<file path="src/rtl/btn_event_ctrl.sv">
// Button front end: synchronize, sample on a divided strobe, detect presses,
// queue them as pending flags and serialize them round-robin onto one event stream.
module btn_event_ctrl #(
    parameter int NBTN = 4,
    parameter int IDW  = 2,
    parameter int DIV  = 100000,
    parameter int HIST = 8
) (
    input  logic            clk,
    input  logic            reset,
    input  logic [NBTN-1:0] btn_in,
    input  logic            evt_ready,
    input  logic            clr_overrun,
    output logic            evt_valid,
    output logic [IDW-1:0]  evt_id,
    output logic [NBTN-1:0] pend,
    output logic            overrun
);

    localparam int CW = (DIV > 1) ? $clog2(DIV) : 1;
    localparam logic [HIST-1:0] PAT = {1'b0, {(HIST-1){1'b1}}};
    localparam logic IDLE  = 1'b0;
    localparam logic OFFER = 1'b1;

    logic [NBTN-1:0] sync1;
    logic [NBTN-1:0] s;
    logic [CW-1:0]   cnt;
    logic            strobe;
    logic            strobe_q;
    logic [HIST-1:0] hist [NBTN];
    logic [NBTN-1:0] det;
    logic            state;
    logic [IDW-1:0]  last_grant;
    logic [IDW-1:0]  sel;
    logic            found;
    logic            grant;
    logic [NBTN-1:0] gmask;
    logic [NBTN-1:0] pend_n;
    logic            ovr_set;

    assign strobe = (cnt == CW'(DIV - 1));

    always_ff @(posedge clk) begin
        if (reset) begin
            sync1    <= '0;
            s        <= '0;
            cnt      <= '0;
            strobe_q <= 1'b0;
        end else begin
            sync1    <= btn_in;
            s        <= sync1;
            cnt      <= strobe ? '0 : cnt + 1'b1;
            strobe_q <= strobe;
        end
    end

    // det is only looked at in the cycle right after a history update
    for (genvar i = 0; i < NBTN; i++) begin : g_hist
        always_ff @(posedge clk) begin
            if (reset) begin
                hist[i] <= '0;
            end else if (strobe) begin
                hist[i] <= {hist[i][HIST-2:0], s[i]};
            end
        end
        assign det[i] = strobe_q && (hist[i] == PAT);
    end

    always_comb begin
        sel   = '0;
        found = 1'b0;
        for (int k = 1; k <= NBTN; k++) begin
            logic [IDW-1:0] ix;
            ix = IDW'((int'(last_grant) + k) % NBTN);
            if (!found && pend[ix]) begin
                found = 1'b1;
                sel   = ix;
            end
        end
    end

    assign grant   = (state == IDLE) && found;
    assign gmask   = grant ? (NBTN'(1) << sel) : '0;
    assign pend_n  = (pend & ~gmask) | det;
    assign ovr_set = |(det & pend & ~gmask);

    always_ff @(posedge clk) begin
        if (reset) begin
            pend       <= '0;
            overrun    <= 1'b0;
            evt_valid  <= 1'b0;
            evt_id     <= '0;
            state      <= IDLE;
            last_grant <= IDW'(NBTN - 1);
        end else begin
            pend <= pend_n;
            if (ovr_set) begin
                overrun <= 1'b1;
            end else if (clr_overrun) begin
                overrun <= 1'b0;
            end
            unique case (state)
                IDLE: begin
                    if (found) begin
                        evt_id    <= sel;
                        evt_valid <= 1'b1;
                        state     <= OFFER;
                    end
                end
                OFFER: begin
                    if (evt_ready) begin
                        evt_valid  <= 1'b0;
                        last_grant <= evt_id;
                        state      <= IDLE;
                    end
                end
                default: state <= IDLE;
            endcase
        end
    end

endmodule

</file>
<file path="config.mk">
export PLATFORM = ihp-sg13g2
export DESIGN_NAME = btn_event_ctrl
export DESIGN_NICKNAME = d
export VERILOG_FILES = /design/src/rtl/btn_event_ctrl.sv
export SDC_FILE = /design/constraint.sdc
export NUM_CORES = 1
export LEC_CHECK = 0
export ABC_CLOCK_PERIOD_IN_PS = 1600
export BUFFER_PORTS_ARGS = -buffer_cell sg13g2_buf_2
export CAP_MARGIN = 20
export CORE_UTILIZATION = 34
export CTS_CLUSTER_DIAMETER = 30
export DETAILED_ROUTE_END_ITERATION = 10
export GPL_TIMING_DRIVEN = 0
export MAX_ROUTING_LAYER = Metal4
export SETUP_SLACK_MARGIN = 0.2
export SLEW_MARGIN = 15
export SYNTH_ARGS = -nofsm -noshare
export SYNTH_HDL_FRONTEND = slang
export SYNTH_SLANG_ARGS = --single-unit
export TNS_END_PERCENT = 1
</file>
<file path="constraint.sdc">
create_clock -name clk -period 1.6 [get_ports clk]
set_clock_uncertainty 0.05 [all_clocks]
set_input_delay 0.48 -clock clk [delete_from_list [all_inputs] [get_ports clk]]
set_output_delay 0.48 -clock clk [all_outputs]
set_load 0.02 [all_outputs]
</file>
==> results of run 1 <==
-- kinds of logic after synthesis --
| group | synth area share, % |
|---|---|
| AO/OA/AOI/OAI | 8.99 |
| XOR/XNOR | 4.11 |
| buffers and inverters | 2.92 |
| flip-flops | 59.8 |
| multiplexers | 0.321 |
| other | 0.128 |
| AND/OR/NAND/NOR | 23.7 |
-- layout make-up --
| cell class | instances | share of cell area [%] |
|---|---|---|
| multi-input cells | 233 | 30.7 |
| clock inverters | 11 | 0.867 |
| flip-flops and latches | 69 | 49.0 |
| clock buffers | 17 | 5.67 |
| tie cells | 69 | 7.25 |
| plain buffers | 15 | 1.81 |
| inverters | 9 | 0.709 |
| repair buffers | 30 | 3.99 |
-- power by group through the flow --
stage	Combinational (uW)	Clock (uW)	Sequential (uW)
2_1_floorplan	38.7	0	2370
3_3_place_gp	50.8	0	2370
3_5_place_dp	55.9	0	2370
4_1_cts	57.0	1300	2350
5_1_grt	69.0	1390	2350
6_report	58.7	1270	2350
-- layout by cell type, fill, tap and decap left out, types with 5 or more instances in the layout --
cell      count
buf_1        18
xor2_1        6
nand3_1       8
nor2b_1      13
dfrbpq_1     66
nand4_1      10
tiehi        69
nand2_1      78
inv_1        20
a21oi_1      44
buf_8        17
xnor2_1      10
nor2_1       25
nor3_1        5
o21ai_1       8
buf_2        24
-- metrics by stage --
step / instance area (sq um) / hold slack [ps] / setup WS (ps) / util, %
5_1_grt: 6910 / 215 / 176 / 43.0
4_1_cts: 6830 / 209 / 155 / 42.6
3_3_place_gp: 6270 / 198 / 196 / 39.1
6_report: 6910 / 208 / 278 / 43.0
3_5_place_dp: 6370 / 202 / -2.28 / 39.7
2_1_floorplan: 6150 / 196 / 338 / -
-- worst reg2reg max path: stages, from the launching register on --
cell      delay (ps)
dfrbpq_2         200
and4_2           200
and2_2           130
nand4_1           90
buf_2            140
buf_1             90
buf_1            150
nand2_1           70
a21oi_1           60
-- metal layers --
| metal | GRT usage, % | routed length [microns] |
|---|---|---|
| Metal2 | 12.6 | 4890 |
| Metal3 | 7.51 | 3770 |
| Metal4 | 0 | 83 |
| Metal5 | - | 0 |
-- sequential cells by signal, summed over array words and instances (netlist names), 2 cells and up --
| register | flops |
|---|---|
| hist | 32 |
| evt_id | 2 |
| pend | 4 |
| sync1 | 4 |
| last_grant | 2 |
| s | 4 |
| cnt | 17 |
-- worst paths after layout --
path	from	to	slack, ps	cells past startpoint
worst min-delay path	sync1[0]	s[0]	210	1
worst max-delay path	cnt[1]	hist[3][0]	280	8
worst max register to register	cnt[1]	hist[3][0]	280	8
worst min register to register	sync1[0]	s[0]	210	1
-- repair_timing --
action,CTS,global route
pin swaps,1,1
setup endpoints to repair,33,37
resized for setup,5,13
setup buffers,1,2
hold endpoints to repair,0,0
==> results.tsv, run 1 <==
metric	value	unit
status	finished, violations left	
failed_checks	fanout limit	
fin_setup_tns	0	ps
syn_to_final_growth	22.2	%
viasPerCell	5.26	
required	1760	ps
cts_max_path_buffers	2	
nFillCells	973	
multi_input_area	2120	sq um
drv_cap	0	
crit_path_frequent_cell	buf_1	
irDropWorstVdd	5910	uV
cts_made_buffers	17	
crit_buf_inv	3	
core_region_area	16000	sq um
critPathTopFamily	simple AND/OR/NAND/NOR gates	
seq_area	3390	sq um
yosys_most_used_dff	dfrbpq_1	
powerDensity	532	nW/um^2
intPower	3130	uW
finalHoldViolations	0	
cts_tree	built	
io_pins	16	
holdCritPathClass	reg2reg	
dr.pass1.iters	4	
wl_per_cell	19.3	microns
die-area	26900	sq um
synthTopCellsByArea	dfrbpq_1, nand2_1, a21oi_1	
power	3680	uW
crit_type	reg2reg	
num_antenna_cells	0	
track_usage	6.76	%
power_switching	542	uW
rows	33	
grt_pass1_wl	14800	microns
drv_slew	0	
dp_hpwl	6430	microns
drive_gt1_share	11.7	%
p_leak	0.597	uW
critPathArrivalTime	1490	ps
syn_area_per_cell	17.3	sq um
drt_iter0_drc	131	
numPortBuffers	14	
p_clk_share	34.5	%
netlist_top_cells_count	nand2_1, dfrbpq_1, a21oi_1	
drv_fanout	1	
synth_top_area_cell	dfrbpq_1	
drt_wl_total	8750	microns
pwr-share-seq	63.9	%
antenna_found_initial	0	
finalSetupViolCount	0	
cts_sinks	69	
clkSlewWorstSetupHoldPaths	30	ps
place_congestion	0.564	
grt_max_degree	17	
fmax	756	MHz
worst_pin_slew	353	ps
yosysWarnings	1	
syn_inst	327	
synth.top_cell.area_share	59.8	%
startpoint_type	flop	
yosysMostFrequentCell	nand2_1	
cts-htree-levels	4	
rsz0062_at_grt	true	
tap_cells	0	
synth-seq-cells	69	
period_share	82.6	%
insertion_delay	330	ps
seq_area_frac_synth	59.8	%
num-nets-final	452	
switching_share	14.7	%
die_y	164	microns
cp-end-kind	flop	
crit_fanout	8	
dp.cells	422	
crit_chain	and4_2, and2_2, nand4_1, buf_2, buf_1, buf_1, nand2_1, a21oi_1	
synth_area	5650	sq um
overflow	0	
p_comb_share	1.6	%
slew-limit-headroom	85.9	%
yosysUniqueCellTypes	29	
dr_total_vias	2384	
die_x	164	microns
ctsHoldBuffers	0	
start_util	35.2	%
drc_errors	0	
slowest_delay	200	ps
antenna_left	0	
post-route-min-period	1320	ps
root_buffer	buf_4	
fin_cells	453	
cp_slowest_cell	dfrbpq_2	
grt_pass1_vias	2550	
(Power assumes the default switching activity.)
==> inputs of run 2 (changes only) <==
--- a/config.mk
+++ b/config.mk
@@ -5,7 +5,8 @@
 export SDC_FILE = /design/constraint.sdc
 export NUM_CORES = 1
 export LEC_CHECK = 0
-export ABC_CLOCK_PERIOD_IN_PS = 1600
+export ABC_AREA = 1
+export ABC_CLOCK_PERIOD_IN_PS = 1200
 export BUFFER_PORTS_ARGS = -buffer_cell sg13g2_buf_2
 export CAP_MARGIN = 20
 export CORE_UTILIZATION = 34
==> constraint.sdc (replaced) <==
create_clock -name clk -period 1.2 [get_ports clk]
set_clock_uncertainty 0.05 [all_clocks]
set_input_delay 0.36 -clock clk [delete_from_list [all_inputs] [get_ports clk]]
set_output_delay 0.36 -clock clk [all_outputs]
set_load 0.02 [all_outputs]
==> results.tsv, run 2 <==
metric	value	unit
status	finished, violations left	
failed_checks	fanout limit, setup timing	
fin_cells	518	
die_y	165	microns
largest_reg_flops	32	
cts_tree	built	
dp.cells	455	
drive_gt1_share	20.1	%
cts-htree-levels	4	
layout_common_cells	tiehi, inv_1, dfrbpq_1, nand2_1, o21ai_1	
num_antenna_cells	0	
drt_iter0_drc	114	
fmax	701	MHz
cp-end-kind	flop	
rows	33	
pwr-share-seq	62.2	%
synthTopCellsByArea	dfrbpq_1, nand2_1, o21ai_1	
cts_max_path_buffers	2	
syn_to_final_growth	31.5	%
dr_total_vias	2597	
powerDensity	683	nW/um^2
largest_registers	hist x32, cnt x17	
finalSetupViolCount	51	
seq_area_frac_synth	59.3	%
core_region_area	16100	sq um
root_buffer	buf_4	
grt_util_metal2	13.1	%
final_common_cell	tiehi	
drc_errors	0	
ctsHoldBuffers	0	
antenna_found_initial	0	
timing.hold.ws	134	ps
post-route-min-period	1430	ps
cts_made_buffers	17	
worst_pin_slew	305	ps
die_x	165	microns
synth.top_cell.area_share	59.3	%
drv_fanout	1	
grt_pass1_vias	2612	
switching_share	15.9	%
finalHoldViolations	0	
fin_ws	-227	ps
critPathArrivalTime	1570	ps
overflow	0	
drv_slew	0	
viasPerCell	5.01	
yosys_most_used_dff	dfrbpq_1	
syn_area_per_cell	15.8	sq um
grt_max_degree	17	
grt_use_metal3	7.83	%
tap_cells	0	
dp_hpwl	6790	microns
p_leak	0.577	uW
die-area	27100	sq um
power_switching	814	uW
clkSlewWorstSetupHoldPaths	30	ps
synth_area	5700	sq um
p_clk_share	32.5	%
regMostFlops	hist	
intPower	4310	uW
dr.pass1.iters	4	
synth_top_area_cell	dfrbpq_1	
startpoint_type	flop	
p_comb_share	5.4	%
busiest_layer	Metal2	
place_congestion	0.557	
antenna_left	0	
syn_inst	362	
crit_fanout	3	
numPortBuffers	14	
power	5120	uW
yosysWarnings	1	
required	1340	ps
crit_type	reg2reg	
slew-limit-headroom	87.8	%
rsz0062_at_grt	true	
num-nets-final	517	
synth-seq-cells	69	
gr-usage-metal4	0	%
netlist_top_cells_count	dfrbpq_1, inv_1, nand2_1	
wl_per_cell	18.5	microns
drt_wl_total	9580	microns
grt_pass1_wl	15700	microns
track_usage	7.04	%
cts_sinks	69	
period_share	119	%
holdCritPathClass	in2reg	
yosysUniqueCellTypes	22	
fin_setup_tns	-6910	ps
insertion_delay	330	ps
drv_cap	0	
irDropWorstVdd	8340	uV
start_util	35.4	%
io_pins	16	
yosysMostFrequentCell	dfrbpq_1	
==> run 2: cell types whose count changed after synthesis, moves of 4 or more <==
cell	delta
nor3_1	+15
xor2_1	-6
a21oi_1	-33
nor4_1	+4
inv_1	+50
nand2_1	-19
nor2_1	+16
xnor2_1	-9
o21ai_1	+30
nor2b_1	+5
==> run 2: metrics by stage <==
step / util (%) / setup slack [ps] / area, sq um
3_5_place_dp: 39.8 / -592 / 6400
2_1_floorplan: - / -207 / 6200
4_1_cts: 45.6 / -260 / 7340
6_report: 46.5 / -227 / 7500
5_1_grt: 46.5 / -373 / 7500
3_3_place_gp: 39.3 / -463 / 6320
==> run 2: cell type report <==
class | instances | area, sq um
clock inverter | 11 | 59.9
sequential | 69 | 3400
tie | 69 | 501
timing repair buffer | 60 | 662
buffer | 10 | 96.2
fill | 946 | 8610
multi-input combinational | 223 | 2040
inverter | 59 | 341
clock buffer | 17 | 392
==> run 2: worst paths after layout <==
check                                 to  startpoint  cells after the start  slack, ps
worst max register to register    cnt[8]      cnt[2]                     14       -230
worst max-delay path              cnt[8]      cnt[2]                     14       -230
worst min-delay path            sync1[1]   btn_in[1]                      2        130
worst min register to register      s[0]    sync1[0]                      1        210
==> run 2: cells by family after synthesis <==
kind of cell | count (synthesis) | share of synthesized area [%]
simple gates | 173 | 25.6
flops | 69 | 59.3
buf+inv | 69 | 6.94
compound gates | 49 | 7.80
xor+xnor | 1 | 0.255
other cells | 1 | 0.127
==> run 2: worst max-delay path, cell delays in order (launching register included) <==
cell	delay [ps]
dfrbpq_1	190
inv_2	40
nor3_2	140
nand4_1	120
buf_2	110
buf_1	70
buf_1	60
buf_1	60
buf_1	60
buf_1	60
buf_1	60
buf_2	80
nor2_2	70
nor2_2	40
nor3_1	70
==> run 2: layer usage <==
| layer | part of all wire (%) | wire, microns |
|---|---|---|
| Metal2 | 58 | 5540 |
| Metal3 | 41 | 3920 |
| Metal4 | 1.3 | 123 |
| Metal5 | 0 | 0 |
==> run 2: power by group through the flow <==
stage               Combinational [uW]  Sequential [uW]  Clock, uW
global route                       304             3180       1820
finish                             275             3180       1660
floorplan                          130             3210          0
global placement                   184             3200          0
CTS                                261             3180       1700
detailed placement                 196             3210          0
==> run 2: what timing repair did <==
action                     CTS  global route
setup buffers               21            14
gates resized for setup     67            17
pin swaps                   15            12
setup endpoints to repair   65            70
==> inputs of run 3 (changes only) <==
--- a/config.mk
+++ b/config.mk
@@ -14,6 +14,7 @@
 export DETAILED_ROUTE_END_ITERATION = 10
 export GPL_TIMING_DRIVEN = 0
 export MAX_ROUTING_LAYER = Metal4
+export RECOVER_POWER = 50
 export SETUP_SLACK_MARGIN = 0.2
 export SLEW_MARGIN = 15
 export SYNTH_ARGS = -nofsm -noshare
==> constraint.sdc (replaced) <==
create_clock -name clk -period 1.2 [get_ports clk]
set_clock_uncertainty 0.05 [all_clocks]
set_input_delay 0.36 -clock clk [delete_from_list [all_inputs] [get_ports clk]]
set_output_delay 0.36 -clock clk [all_outputs]
set_load 0.1 [all_outputs]
==> results.tsv, run 3 (synthesized netlist as in run 2, its figures left out) <==
metric	value	unit
slew-limit-headroom	89.7	%
cts_max_path_buffers	2	
overflow	0	
worst_pin_slew	259	ps
cp_slowest_cell	dfrbpq_2	
grt_max_degree	17	
drive_gt1_share	21.4	%
numPortBuffers	14	
die-area	27100	sq um
cts_tree	built	
dr.pass1.iters	4	
irDropWorstVdd	15600	uV
ctsHoldBuffers	0	
critPathArrivalTime	1560	ps
cts_made_buffers	17	
core_region_area	16100	sq um
crit_chain	nand2_2, nor3_2, nand4_1, nor3_2, nand4_1, buf_4, nor3_2, nand3_1, nand2_1, nor2_1	
rsz0062_at_grt	true	
cp-end-kind	flop	
num-nets-final	509	
io_pins	16	
dpl_cell_area	6410	sq um
crit_type	reg2reg	
layout_common_cells	tiehi, inv_1, dfrbpq_1, nand2_1, o21ai_1	
crit_path_frequent_cell	nor3_2	
drt_iter0_drc	133	
track_usage	7.10	%
largest_reg_flops	32	
crit_buf_inv	1	
place_ws	-599	ps
grt_pass1_vias	2615	
fmax	718	MHz
slowest_delay	190	ps
die_x	165	microns
fin_area	7850	sq um
drv_fanout	1	
final_common_cell	tiehi	
tap_cells	0	
critPathTopFamily	simple AND/OR/NAND/NOR gates	
root_buffer	buf_4	
powerDensity	675	nW/um^2
regMostFlops	hist	
antenna_found_initial	0	
drv_cap	0	
final_core_util	48.8	%
viasPerCell	5.06	
die_y	165	microns
start_util	35.4	%
drc_errors	0	
rows	33	
place_congestion	0.557	
cts-htree-levels	4	
power	5300	uW
p_leak	0.570	uW
largest_registers	hist x32, cnt x17	
dr_total_vias	2601	
post-route-min-period	1390	ps
crit_fanout	5	
failed_checks	fanout limit, setup timing	
syn_to_final_growth	37.7	%
dp_hpwl	6660	microns
holdCritPathClass	in2reg	
cts_sinks	69	
required	1370	ps
insertion_delay	330	ps
clkSlewWorstSetupHoldPaths	30	ps
finalSetupViolCount	53	
finalHoldViolations	0	
status	finished, violations left	
num_antenna_cells	0	
wl_per_cell	18.8	microns
fin_ws	-192	ps
drv_slew	0	
antenna_left	0	
startpoint_type	flop	
period_share	116	%
grt_pass1_wl	15500	microns
drt_wl_total	9650	microns
[run 3: cell count changes in the layout (fill, tap and decap cells not counted), sizes merged]
cell / delta
buf: -4
[run 3: final timing paths]
kind / from / endpoint / slack, ps / cells past startpoint
worst min register to register: sync1[0] / s[0] / 210 / 1
worst max-delay path: cnt[0] / cnt[16] / -190 / 10
worst min-delay path: btn_in[3] / sync1[3] / 120 / 2
worst max register to register: cnt[0] / cnt[16] / -190 / 10
[run 3: timing repair]
item | in CTS | in global routing
endpoints found under the setup margin | 65 | 65
gates resized for setup | 74 | 44
setup buffers | 10 | 17
pin swaps | 12 | 20
[run 3: metrics by stage]
| step | hold slack, ps | cells | TNS, ps |
|---|---|---|---|
| detailed placement | 198 | 455 | -23850 |
| floorplan | 196 | 430 | -2710 |
| global route | 86.7 | 514 | -12480 |
| CTS | 112 | 497 | -7960 |
| global placement | 198 | 444 | -16140 |
| finish | 124 | 514 | -7350 |
[run 3: final cells by class]
class                   instances  area, sq um
multi-input cells             223         2060
plain buffers                  10          187
clock inverters                11         59.9
flip-flops and latches         69         3400
fillers                       901         8250
repair buffers                 52          867
clock buffers                  21          421
inverters                      59          356
tie cells                      69          501
[run 3: report_power, final]
group	internal (uW)	switching (uW)
Sequential	3160	24.0
Combinational	174	215
Clock	1070	657
Total	4400	895
[run 3: routing by layer]
metal | global-route usage, % | up-vias | routed length (microns)
Metal2 | 13.5 | 1108 | 5470
Metal1 | - | 1444 | -
Metal5 | - | - | 0
Metal4 | 0 | 0 | 201
Metal3 | 7.66 | 49 | 3980
